==> config.mk <==
export PLATFORM = asap7
export DESIGN_NAME = level_sensor_conditioner_flat
export DESIGN_NICKNAME = d
export VERILOG_FILES = /design/src/rtl/lvl_pkg.sv /design/src/rtl/level_sensor_conditioner_if.sv /design/src/rtl/level_sensor_conditioner_switch_debouncer.sv /design/src/rtl/level_sensor_conditioner.sv /design/src/flat_wrapper.sv
export SDC_FILE = /design/constraint.sdc
export NUM_CORES = 1
export LEC_CHECK = 0
export ABC_AREA = 1
export BUFFER_PORTS_ARGS = -buffer_cell BUFx2_ASAP7_75t_R
export CAP_MARGIN = 25
export CORE_UTILIZATION = 26
export CORNER = WC
export CTS_CLUSTER_SIZE = 25
export DETAILED_ROUTE_END_ITERATION = 12
export PLACE_DENSITY_LB_ADDON = 0.2
export SYNTH_ARGS = -nofsm -noshare
export SYNTH_HDL_FRONTEND = slang
export SYNTH_HIERARCHICAL = 1
export SYNTH_MINIMUM_KEEP_SIZE = 0
export SYNTH_SLANG_ARGS = --single-unit
==> constraint.sdc <==
# times in ps, capacitances in fF
create_clock -name clk -period 1020 [get_ports clk]
set_input_delay 51 -clock clk [delete_from_list [all_inputs] [get_ports clk]]
set_output_delay 51 -clock clk [all_outputs]
set_load 0.5 [all_outputs]
==> src/rtl/lvl_pkg.sv <==
// Level constants and thermometer decode for the pump-controller front end.
// Shared with the pump controller so both sides agree on the level codes.
package lvl_pkg;

  localparam int unsigned CODE_W = 3;

  typedef logic [CODE_W-1:0] lvl_code_t;

  localparam lvl_code_t L0   = 3'd0;
  localparam lvl_code_t L25  = 3'd1;
  localparam lvl_code_t L50  = 3'd2;
  localparam lvl_code_t L75  = 3'd3;
  localparam lvl_code_t L100 = 3'd4;

  localparam logic [3:0] THERM_0   = 4'b0000;
  localparam logic [3:0] THERM_25  = 4'b0001;
  localparam logic [3:0] THERM_50  = 4'b0011;
  localparam logic [3:0] THERM_75  = 4'b0111;
  localparam logic [3:0] THERM_100 = 4'b1111;

  typedef struct packed {
    logic      ok;
    lvl_code_t code;
  } lvl_dec_t;

  function automatic lvl_dec_t therm_decode(
    input logic [3:0] p
  );
    lvl_dec_t r;
    r.ok   = 1'b1;
    r.code = L0;
    unique case (1'b1)
      (p == THERM_0):   r.code = L0;
      (p == THERM_25):  r.code = L25;
      (p == THERM_50):  r.code = L50;
      (p == THERM_75):  r.code = L75;
      (p == THERM_100): r.code = L100;
      default:          r.ok   = 1'b0;
    endcase
    return r;
  endfunction

endpackage

==> src/rtl/level_sensor_conditioner_if.sv <==
// Switch inputs and conditioned level outputs of level_sensor_conditioner.
// slave is the conditioner side, master the switch/controller side.
interface level_sensor_conditioner_if;
  import lvl_pkg::*;

  logic [3:0] sw_inf;
  logic [3:0] sw_sup;
  lvl_code_t  lvl_inf_code;
  lvl_code_t  lvl_sup_code;
  logic       fault_inf;
  logic       fault_sup;
  logic       lvl_valid;
  logic       lvl_chg;

  modport master (
    output sw_inf, sw_sup,
    input  lvl_inf_code, lvl_sup_code,
    input  fault_inf, fault_sup,
    input  lvl_valid, lvl_chg
  );

  modport slave (
    input  sw_inf, sw_sup,
    output lvl_inf_code, lvl_sup_code,
    output fault_inf, fault_sup,
    output lvl_valid, lvl_chg
  );

endinterface

==> src/rtl/level_sensor_conditioner_switch_debouncer.sv <==
// One float switch: 2-FF synchronizer followed by a hold-time debouncer.
// The debounced state flips after DEBOUNCE_CYCLES differing synced samples.
module switch_debouncer #(
  parameter int unsigned DEBOUNCE_CYCLES = 50000
) (
  input  logic clk,
  input  logic rst,
  input  logic sw_async,
  output logic sw_db
);

  localparam int unsigned CNT_W = $clog2(DEBOUNCE_CYCLES);
  localparam logic [CNT_W-1:0] CNT_LAST =
    CNT_W'(DEBOUNCE_CYCLES - 1);

  logic             sync1_q, sync1_d;
  logic             sync2_q, sync2_d;
  logic             state_q, state_d;
  logic [CNT_W-1:0] cnt_q, cnt_d;

  always_comb begin
    sync1_d = sw_async;
    sync2_d = sync1_q;
    state_d = state_q;
    cnt_d   = '0;
    if (sync2_q != state_q) begin
      if (cnt_q == CNT_LAST) begin
        state_d = sync2_q;
      end else begin
        cnt_d = cnt_q + 1'b1;
      end
    end
  end

  always_ff @(posedge clk) begin
    if (rst) begin
      sync1_q <= 1'b0;
      sync2_q <= 1'b0;
      state_q <= 1'b0;
      cnt_q   <= '0;
    end else begin
      sync1_q <= sync1_d;
      sync2_q <= sync2_d;
      state_q <= state_d;
      cnt_q   <= cnt_d;
    end
  end

  assign sw_db = state_q;

endmodule

==> src/rtl/level_sensor_conditioner.sv <==
// Float-switch conditioner: sync, debounce, thermometer encode, fault flag.
// Define LVL_FAULT_LATCH_EN to make fault_inf/fault_sup sticky until rst.
module level_sensor_conditioner
  import lvl_pkg::*;
#(
  parameter int unsigned DEBOUNCE_CYCLES = 50000
) (
  input  logic                       clk,
  input  logic                       rst,
  level_sensor_conditioner_if.slave  bus
);

  localparam int unsigned ST_MAX = DEBOUNCE_CYCLES + 2;
  localparam int unsigned ST_W   = $clog2(ST_MAX + 1);
  localparam logic [ST_W-1:0] ST_LAST = ST_W'(ST_MAX);

  logic [7:0] sw_raw;
  logic [7:0] sw_db;

  assign sw_raw = {bus.sw_sup, bus.sw_inf};

  for (genvar i = 0; i < 8; i++) begin : g_sw
    switch_debouncer #(
      .DEBOUNCE_CYCLES(DEBOUNCE_CYCLES)
    ) u_db (
      .clk      (clk),
      .rst      (rst),
      .sw_async (sw_raw[i]),
      .sw_db    (sw_db[i])
    );
  end

  lvl_dec_t  dec_inf, dec_sup;
  lvl_code_t inf_q, inf_d;
  lvl_code_t sup_q, sup_d;
  logic      finf_q, finf_d;
  logic      fsup_q, fsup_d;
  logic      chg_q, chg_d;
  logic      valid_q, valid_d;
  logic [ST_W-1:0] st_q, st_d;

  always_comb begin
    dec_inf = therm_decode(sw_db[3:0]);
    dec_sup = therm_decode(sw_db[7:4]);
    inf_d   = dec_inf.ok ? dec_inf.code : inf_q;
    sup_d   = dec_sup.ok ? dec_sup.code : sup_q;
`ifdef LVL_FAULT_LATCH_EN
    finf_d  = finf_q | ~dec_inf.ok;
    fsup_d  = fsup_q | ~dec_sup.ok;
`else
    finf_d  = ~dec_inf.ok;
    fsup_d  = ~dec_sup.ok;
`endif
    chg_d   = (inf_d != inf_q) | (sup_d != sup_q);
    // valid lands on the same edge as the first stable code load
    st_d    = (st_q == ST_LAST) ? st_q : st_q + 1'b1;
    valid_d = valid_q | (st_q == ST_LAST);
  end

  always_ff @(posedge clk) begin
    if (rst) begin
      inf_q   <= L0;
      sup_q   <= L0;
      finf_q  <= 1'b0;
      fsup_q  <= 1'b0;
      chg_q   <= 1'b0;
      valid_q <= 1'b0;
      st_q    <= '0;
    end else begin
      inf_q   <= inf_d;
      sup_q   <= sup_d;
      finf_q  <= finf_d;
      fsup_q  <= fsup_d;
      chg_q   <= chg_d;
      valid_q <= valid_d;
      st_q    <= st_d;
    end
  end

  assign bus.lvl_inf_code = inf_q;
  assign bus.lvl_sup_code = sup_q;
  assign bus.fault_inf    = finf_q;
  assign bus.fault_sup    = fsup_q;
  assign bus.lvl_valid    = valid_q;
  assign bus.lvl_chg      = chg_q;

endmodule

==> src/flat_wrapper.sv <==
// flat-port wrapper written by rule: the top's interface ports become plain ports
module level_sensor_conditioner_flat import lvl_pkg::*;
#(
  parameter int unsigned DEBOUNCE_CYCLES = 50000
)
  (clk, rst, bus_sw_inf, bus_sw_sup, bus_lvl_inf_code, bus_lvl_sup_code, bus_fault_inf, bus_fault_sup, bus_lvl_valid, bus_lvl_chg);
  level_sensor_conditioner_if bus_i ();
  input  logic clk;
  input  logic rst;
  input wire logic [$bits(bus_i.sw_inf)-1:0] bus_sw_inf;
  input wire logic [$bits(bus_i.sw_sup)-1:0] bus_sw_sup;
  output wire logic [$bits(bus_i.lvl_inf_code)-1:0] bus_lvl_inf_code;
  output wire logic [$bits(bus_i.lvl_sup_code)-1:0] bus_lvl_sup_code;
  output wire logic [$bits(bus_i.fault_inf)-1:0] bus_fault_inf;
  output wire logic [$bits(bus_i.fault_sup)-1:0] bus_fault_sup;
  output wire logic [$bits(bus_i.lvl_valid)-1:0] bus_lvl_valid;
  output wire logic [$bits(bus_i.lvl_chg)-1:0] bus_lvl_chg;
  assign bus_i.sw_inf = bus_sw_inf;
  assign bus_i.sw_sup = bus_sw_sup;
  assign bus_lvl_inf_code = bus_i.lvl_inf_code;
  assign bus_lvl_sup_code = bus_i.lvl_sup_code;
  assign bus_fault_inf = bus_i.fault_inf;
  assign bus_fault_sup = bus_i.fault_sup;
  assign bus_lvl_valid = bus_i.lvl_valid;
  assign bus_lvl_chg = bus_i.lvl_chg;
  level_sensor_conditioner #(.DEBOUNCE_CYCLES(DEBOUNCE_CYCLES)) u_core (.clk(clk), .rst(rst), .bus(bus_i));
endmodule
Word-level counts from Yosys, hierarchy flattened:

Cells that the tools add are included.

* register bits after elaboration: 178
* bits of input ports: 10
* output and inout bits: 10
* logic and storage cells: 113

* add/subtract/negate cells: 9
* eq/ne operators: 27
* muxes and demuxes: 6
* bitwise logic cells: 12
* reduce and logical (&&, ||, !) cells: 20

Operator list (number)
* $add 16x1->16 const B: 9
* $eq 16x16->1 const B: 9
* $pmux 3 s4: 2
* $reduce_or 3->1: 8
* $reduce_and 2->1: 8
* $not 1->1: 10
* $reduce_or 5->1: 2
* $eq 4x1->1 const B: 2
* $eq 4x2->1 const B: 2
* $eq 4x3->1 const B: 2
* $eq 4x4->1 const B: 2
* $logic_not 4->1: 2
* $ne 1x1->1: 8
* $mux 3: 2
* $ne 3x3->1: 2
* $mux 1: 2
* $or 1x1->1: 2

Depth between registers and ports, before layout:

Gate-level depths: netlist of the first run.

* depth in word-level cells: 6
* mapped depth: 8
* depth with buffers taken out: 8

By module:

Netlist of the first run, hierarchy kept.

By module, submodules not included
* switch_debouncer: instances 8, cells each 122, area an instance 16.286 um2, seq. area each 5.540 um2
* level_sensor_conditioner: instances 1, cells each 174, area an instance 22.132 um2, seq. area each 7.582 um2

Least setup slack after synthesis of the first run:

OpenSTA, ideal clock, no wires.

* path type: reg-to-reg
* from: register u_core.g_sw[0].u_db.cnt_q[9]
* to: register u_core.g_sw[0].u_db.cnt_q[13]
* setup time: 30.0 ps
* arrival time: 312.9 ps
* required time: 990.0 ps
* setup slack: 677.1 ps
* stages on the path, launching flop included: 8
* buffers on the path: 1
* period minus slack after synthesis: 342.9 ps
* cell sequence: DFFHQNx1 > NOR2x2 > NAND2x1 > INVx2 > NAND2x1 > OAI21x1 > BUFx12f > AOI21x1

* cells in the longest elaborated chain, start to end: 2

RTL lines
* start: declaration: line level_sensor_conditioner_switch_debouncer.sv:19 `logic [CNT_W-1:0] cnt_q, cnt_d;`
* start signal: assignment: line level_sensor_conditioner_switch_debouncer.sv:45 `cnt_q <= cnt_d;`
* parallel branches: the longest is 2 deep, another holds $add 16x1->16

Several ways; the timed one is not identified.
A chain may end at the register's enable or synchronous reset.

Final worst setup path of the first run:

* from: register u_core.g_sw[2].u_db.cnt_q[0]
* to: register u_core.g_sw[2].u_db.cnt_q[9]

* cells in the longest elaborated chain, start to end: 2

RTL lines (line)
* start: declaration: level_sensor_conditioner_switch_debouncer.sv:19
* start signal: assignment: level_sensor_conditioner_switch_debouncer.sv:45
* parallel branches: the longest is 2 deep, another holds $add 16x1->16

Several ways; the timed one is not identified.

==> results of run 1 <==
how the worst min path moves through the flow:
stage	end	slack, ps	from
floorplan	u_core/g_sw[0].u_db/sync2_q	44	rst
global route	u_core/g_sw[1].u_db/sync1_q	8	bus_sw_inf[1]
CTS	u_core/g_sw[1].u_db/sync1_q	8	bus_sw_inf[1]
global placement	u_core/g_sw[5].u_db/sync2_q	72	u_core/g_sw[5].u_db/sync1_q
finish	u_core/g_sw[1].u_db/sync1_q	17	bus_sw_inf[1]
detailed placement	u_core/g_sw[7].u_db/sync2_q	72	u_core/g_sw[7].u_db/sync1_q
cells in the mapped netlist (34+ instances only):
library cell	count
AND2x2_ASAP7_75t_R	49
AND3x1_ASAP7_75t_R	34
AO21x1_ASAP7_75t_R	71
AOI21x1_ASAP7_75t_R	70
DFFHQNx1_ASAP7_75t_R	178
INVx1_ASAP7_75t_R	81
INVx2_ASAP7_75t_R	43
NAND2x1_ASAP7_75t_R	107
NAND3x1_ASAP7_75t_R	57
NOR2x1_ASAP7_75t_R	223
NOR2x2_ASAP7_75t_R	52
XOR2x2_ASAP7_75t_R	40
power by group through the flow:
stage	registers (mW)	clock network, mW	logic (mW)
2_1_floorplan	0.171	0	0.00784
3_3_place_gp	0.171	0	0.00855
3_5_place_dp	0.171	0	0.00859
4_1_cts	0.166	0.197	0.00945
5_1_grt	0.165	0.203	0.00984
6_report	0.166	0.192	0.00923
worst max-delay path, stage by stage, from the launching register on:
cell                  delay (ps)
DFFHQNx1_ASAP7_75t_R         101
NOR2x2_ASAP7_75t_R            39
NAND2x2_ASAP7_75t_R           46
NOR2x2_ASAP7_75t_R            31
INVx2_ASAP7_75t_R             15
OAI21x1_ASAP7_75t_R           50
BUFx2_ASAP7_75t_R             81
AOI21x1_ASAP7_75t_R           28
sequential cells by signal, indices dropped and copies added (netlist names), 3 cells and up:
name                      flops
u_core/st_q                  16
u_core/bus.lvl_sup_code       3
u_core/g_sw.u_db/sync1_q      8
u_core/bus.lvl_inf_code       3
u_core/g_sw.u_db/cnt_q      128
u_core/g_sw.u_db/sw_db        8
u_core/g_sw.u_db/sync2_q      8
cells by family (layout without fill, tap and decap cells):
logic type	count (synthesis)	count (layout)	share of synthesized area
xor gates and xnor gates	48	48	0.0505
AOI/OAI and AO/OA	185	185	0.129
buffers and inverters	153	204	0.0716
and+or+nand+nor	586	586	0.409
DFF	178	178	0.341
cell type report:
cell class                      instances  area share
Clock buffer                           25      0.0438
Multi-Input combinational cell        819       0.546
Clock inverter                          7     0.00391
Timing Repair Buffer                   45      0.0200
Tap cell                              178      0.0316
Sequential cell                       178       0.316
Inverter                              127      0.0384
what timing repair did:
| action | in CTS | in global routing |
|---|---|---|
| hold endpoints to repair | 14 | 0 |
| hold buffers | 17 | 0 |
| setup endpoints to repair | 0 | 0 |
through the flow:
stage               setup WS, ps   util
finish                       599  0.283
global route                 570  0.283
detailed placement           510  0.267
floorplan                    677      -
global placement             514  0.267
CTS                          591  0.283
routing by layer:
layer  global-route usage  part of all wire  up-vias  routed length [um]
M1                      -                 -     3682                   -
M2                  0.100              0.47     4492                1050
M3                 0.0829              0.48       95                1070
M4                 0.0169             0.035       31                  78
M5                 0.0136             0.024        0                  55
M6                      0                 0        0                   0
M7                      0                 0        -                   0
==> results.toml, run 1 <==
[pwr]
power.share.switching = 0.208
power_switching_uw = 76.2
cellPowerDensity_nw_per_um2 = 2230
internal_power_uw = 289
power.share.clock = 0.523
comb_power_share = 0.025
power.share.sequential = 0.452
design_power_total_uw = 367
largest_voltage_drop_on_the_vdd_net_mv = 0.997
power.leakage_nw = 1910

[critical_path]
end_kind = "flip-flop"
endpoint = "u_core/g_sw[2].u_db/cnt_q[9]"
startpoint_type_of_the_worst_setup_path = "flip-flop"
critPathMaxFanout = 8
worst-endpoint-arrival_ps = 511
r2r-start = "u_core/g_sw[2].u_db/cnt_q[0]"
r2r_setup_slk_ps = 599
critical_path.startpoint = "u_core/g_sw[2].u_db/cnt_q[0]"
cp_data_required_time_ps = 1109
timing.reg2reg.worst_path_depth = 7
critical_setup_path_kind = "reg -> reg"
worst_r2r_endpoint = "u_core/g_sw[2].u_db/cnt_q[9]"

[cts]
cts_buffers = 17
post_cts.repair.setup_buffers = 0
clock_tree.htree_level_count = 4
clock_root_buffer = "BUFx8_ASAP7_75t_R"
cts.repair.resized = 0
clk_transition_reported_paths_ps = 21
cts-root-to-sink-buffers = 2
clk-insertion-delay-late_ps = 118
cts_num_sinks = 178
tritoncts = "built"

[detailed_routing]
routed_wire_length_per_instance_um = 1.64
vias_per_cell = 6.02
drtIter0Drc = 103
detail-route-antenna-nets = 0
detail_route.drc_violations = 0
dr.pass1.iters = 3
dr_total_vias = 8300
wl_mm = 2.26

[logic_synthesis]
count_of_cell_types_in_the_netlist = 35
netlist_top_cells_area = "DFFHQNx1_ASAP7_75t_R (34%), NOR2x1_ASAP7_75t_R (13%), NAND2x1_ASAP7_75t_R (6.1%)"
synthesis.instances = 1150
syn_nets = 1160
synth-main-ff-cell = "DFFHQNx1_ASAP7_75t_R"
synth.avg_cell_area_um2 = 0.133
synthesis.area_um2 = 152
ys_ff_latch = 178
synth_largest_area_cell = "DFFHQNx1_ASAP7_75t_R"
synth.yosys.seq_area_share = 0.341
async_reset_ff_frac = 0
synth-warning-count = 41
synth_largest_type_area_fraction = 0.341

[cells_and_area]
final_cell_mix = "NOR2x1_ASAP7_75t_R (223), DFFHQNx1_ASAP7_75t_R (178), NAND2x1_ASAP7_75t_R (107), INVx1_ASAP7_75t_R (81), AO21x1_ASAP7_75t_R (71)"
finish.cell_count_without_fillers = 1379
post_route_cells_drive_above_1_share = 0.286
final_common_cell = "NOR2x1_ASAP7_75t_R"
fillCellCount = 2632
design.final.nets = 1198
finalInstanceArea_um2 = 164
multi_input_comb_area_um2 = 89.6
seqCellArea_um2 = 51.9
area_growth_pct = 7.66
diodes = 0

[timing]
finalSetupTns_ps = 0
worst_slew_pin_slew_ps = 206
timing.final.max_slew_violations = 0
final_number_of_setup_violating_endpoints = 0
min_period_over_period = 0.413
rsz0062_at_grt = "no"
fin_hold_ws_ps = 16.6
skew_ps = 9.27
final_hold_viol_count = 0
clock.fmax_mhz = 2370
slew_headroom = 0.357
final.min_clock_period_ps = 421

[job]
max-cap-violations = 0

[grt]
grt_first_pass_wirelength_mm = 3.81
gr-usage-all-layers = 0.0435
grt-ovfl-total = 0
grt_max_degree = 20
vias_in_the_first_global_route = 8175

[floorplan]
core.rowCount = 89
design.portCount = 20
floorplan.die.width_um = 26.2
fp.dieH_um = 26.2
core-area_um2 = 580
initial_core_util = 0.263
dieArea_um2 = 687

[status]
status = "finished clean"

[hold_path]
min-delay-path-class = "in -> reg"
whs_path_depth = 4

[placement]
place_inst = 1330
dpl_cell_area_um2 = 155
gp_congestion = 0.511
io_buffer_count = 19
dp.final_hpwl_mm = 1.66
Note: power is estimated with default switching activity, not from simulation.
==> run 2, diff against run 1 <==
--- a/config.mk
+++ b/config.mk
@@ -5,7 +5,7 @@
 export SDC_FILE = /design/constraint.sdc
 export NUM_CORES = 1
 export LEC_CHECK = 0
-export ABC_AREA = 1
+export ABC_AREA = 0
 export BUFFER_PORTS_ARGS = -buffer_cell BUFx2_ASAP7_75t_R
 export CAP_MARGIN = 25
 export CORE_UTILIZATION = 26
==> constraint.sdc (replaced) <==
# times in ps, capacitances in fF
create_clock -name clk -period 410 [get_ports clk]
set_input_delay 20.5 -clock clk [delete_from_list [all_inputs] [get_ports clk]]
set_output_delay 20.5 -clock clk [all_outputs]
set_load 0.5 [all_outputs]
==> run 2 against run 1 <==
  * The run now ends with negative setup slack unresolved
  * Critical path depth shrank 2
  * Sequential cell count unchanged
  * Design area is 10% lower
  * Total power grew 140%
  * Clock skew grew 0.15 ps
  * First-iteration DRC count grew 34%
  * Sequential share of layout area rose by 3.5 points
  * Critical endpoint is now u_core/st_q[15]
  * Largest power group unchanged
==> results.toml, run 2 <==
[detailed_routing]
wl_mm = 2.25
drtIter0Drc = 138
detail-route-antenna-nets = 0
dr.pass1.iters = 4
vias_per_cell = 6.79
detail_route.drc_violations = 0
routed_wire_length_per_instance_um = 1.80
dr_total_vias = 8464

[timing]
slew_headroom = 0.438
worst_slew_pin_slew_ps = 180
finalSetupTns_ps = -5.43
rsz0062_at_grt = "yes"
min_period_over_period = 1.01
clock.fmax_mhz = 2410
final.min_clock_period_ps = 415
final_number_of_setup_violating_endpoints = 1
timing.final.max_slew_violations = 0
skew_ps = 9.42
finalWorstSetupSlack_ps = -5.43
final_hold_viol_count = 0

[floorplan]
floorplan.die.width_um = 24.2
dieArea_um2 = 585
core.rowCount = 81
design.portCount = 20
fp.dieH_um = 24.2
core-area_um2 = 484
initial_core_util = 0.264

[cells_and_area]
area_growth_pct = 15.5
final_core_area_utilization = 0.305
final_cell_mix = "DFFHQNx1_ASAP7_75t_R (178), BUFx2_ASAP7_75t_R (136), INVx1_ASAP7_75t_R (113), AND4x2_ASAP7_75t_R (80), OR3x1_ASAP7_75t_R (74)"
design.final.nets = 1082
diodes = 0
top_register = "u_core/g_sw.u_db/cnt_q"
layout_top_registers = "u_core/g_sw.u_db/cnt_q: 128 flops, u_core/st_q: 16 flops"
number_of_flip_flops_in_the_largest_register = 128
final_common_cell = "DFFHQNx1_ASAP7_75t_R"
post_route_cells_drive_above_1_share = 0.379

[job]
max-cap-violations = 0

[pwr]
cellPowerDensity_nw_per_um2 = 5990
power_switching_uw = 206
largest_voltage_drop_on_the_vdd_net_mv = 2.45
power.share.switching = 0.233
internal_power_uw = 676
comb_power_share = 0.023
design_power_total_uw = 884
power.share.clock = 0.513
power.share.sequential = 0.464
power.leakage_nw = 1950

[logic_synthesis]
synth.yosys.seq_area_share = 0.406
synth_largest_type_area_fraction = 0.406
synth.top_cells.by_count = "DFFHQNx1_ASAP7_75t_R (178), INVx1_ASAP7_75t_R (114), AND4x2_ASAP7_75t_R (80), OR3x1_ASAP7_75t_R (74), NAND2x1_ASAP7_75t_R (72)"
count_of_cell_types_in_the_netlist = 32
netlist_top_cells_area = "DFFHQNx1_ASAP7_75t_R (41%), AND4x2_ASAP7_75t_R (7.3%), OR3x1_ASAP7_75t_R (5.1%)"
syn_nets = 962
synth.avg_cell_area_um2 = 0.134
synth-warning-count = 41
synth_largest_area_cell = "DFFHQNx1_ASAP7_75t_R"
async_reset_ff_frac = 0
synth_most_common_cell = "DFFHQNx1_ASAP7_75t_R"
synth-main-ff-cell = "DFFHQNx1_ASAP7_75t_R"
synthesis.area_um2 = 128
ys_ff_latch = 178
synthesis.instances = 952

[critical_path]
worst-endpoint-arrival_ps = 509
startpoint_type_of_the_worst_setup_path = "flip-flop"
end_kind = "flip-flop"
critical_setup_path_kind = "reg -> reg"
cp_data_required_time_ps = 504
critPathMaxFanout = 3

[status]
violated_checks = "negative setup slack"
status = "finished, violations left"

[cts]
cts_num_sinks = 178
clk-insertion-delay-late_ps = 117
tritoncts = "built"
clk_transition_reported_paths_ps = 22
cts_buffers = 17
clock_root_buffer = "BUFx8_ASAP7_75t_R"
clock_tree.htree_level_count = 4
cts-root-to-sink-buffers = 2
post_cts.repair.setup_buffers = 0

[grt]
grt_max_degree = 23
grt_first_pass_wirelength_mm = 3.75
vias_in_the_first_global_route = 8191
gr-usage-all-layers = 0.0477
grt-ovfl-total = 0

[placement]
gp_congestion = 0.514
dp.final_hpwl_mm = 1.55
io_buffer_count = 19

[hold_path]
min-delay-path-class = "in -> reg"
run 2: cell types whose count changed after synthesis, moves of 35 or more:
cell / change
NOR2x1_ASAP7_75t_R: -186
AND4x2_ASAP7_75t_R: +80
OR3x1_ASAP7_75t_R: +74
AOI21x1_ASAP7_75t_R: -69
NAND3x1_ASAP7_75t_R: -57
NOR2x2_ASAP7_75t_R: -52
INVx2_ASAP7_75t_R: -43
AO21x1_ASAP7_75t_R: -41
NAND2x1_ASAP7_75t_R: -35
run 2: cell type report:
| cell class | instances | area [um2] |
|---|---|---|
| clock buffers | 18 | 5.74 |
| clock inverters | 14 | 3.09 |
| well taps | 162 | 4.72 |
| repair buffers | 136 | 9.91 |
| multi-input cells | 625 | 67.3 |
| flip-flops and latches | 178 | 51.9 |
| inverters | 114 | 5.00 |
| fillers | 2154 | 336 |
run 2: final timing paths:
path / from / endpoint / slack (ps) / cells after the start
setup / recovery: u_core/st_q[4] / u_core/st_q[15] / -5 / 5
hold / removal: bus_sw_inf[0] / u_core/g_sw[0].u_db/sync1_q / 13 / 5
setup reg to reg: u_core/st_q[4] / u_core/st_q[15] / -5 / 5
hold reg to reg: u_core/g_sw[1].u_db/sync1_q / u_core/g_sw[1].u_db/sync2_q / 64 / 1
run 2: kinds of logic (layout without fill, tap and decap cells):
kind of cell | Yosys count | in the layout | synth area share
buf+inv | 149 | 282 | 0.0680
flops | 178 | 178 | 0.406
xor+xnor | 47 | 47 | 0.0589
compound gates | 93 | 93 | 0.0900
simple gates | 485 | 485 | 0.377
run 2: metrics by stage:
step / instance area (um2) / hold slack, ps / setup slack, ps / cells
2_1_floorplan: 128 / 13.3 / -61.2 / 952
5_1_grt: 148 / 9.26 / -16.4 / 1247
3_5_place_dp: 137 / 56.0 / -7.50 / 1190
3_3_place_gp: 137 / 56.1 / -6.21 / 1190
6_report: 148 / 13.1 / -5.43 / 1247
4_1_cts: 148 / 7.74 / -7.65 / 1247
run 2: metal layers:
| layer | vias up | global-route usage | wire length (um) |
|---|---|---|---|
| M6 | 0 | 0 | 0 |
| M4 | 24 | 0.0157 | 102 |
| M5 | 0 | 0.0124 | 42 |
| M7 | - | 0 | 0 |
| M2 | 4600 | 0.114 | 1040 |
| M1 | 3639 | - | - |
| M3 | 201 | 0.0910 | 1060 |
run 2: timing repair:
action                                  4_1_cts  5_1_grt
resized for setup                             0        1
hold buffers                                 25        0
endpoints found under the setup margin        2       17
hold endpoints to repair                     18        0
pin swaps                                     1        5
cloned                                        0        0
run 2: power by group through the flow:
stage | clock network (mW) | registers, mW | logic [mW]
after global routing | 0.477 | 0.410 | 0.0212
after global placement | 0 | 0.424 | 0.0173
final | 0.454 | 0.410 | 0.0200
after CTS | 0.462 | 0.410 | 0.0203
after floorplan | 0 | 0.424 | 0.0110
after detailed placement | 0 | 0.424 | 0.0172
run 2: worst max-delay path, stage by stage, from the launching register on:
cell and delay (ps):
DFFHQNx1_ASAP7_75t_R 79, OR5x1_ASAP7_75t_R 83, OR4x1_ASAP7_75t_R 66, OR5x1_ASAP7_75t_R 83, XOR2x2_ASAP7_75t_R 56, AND2x4_ASAP7_75t_R 26
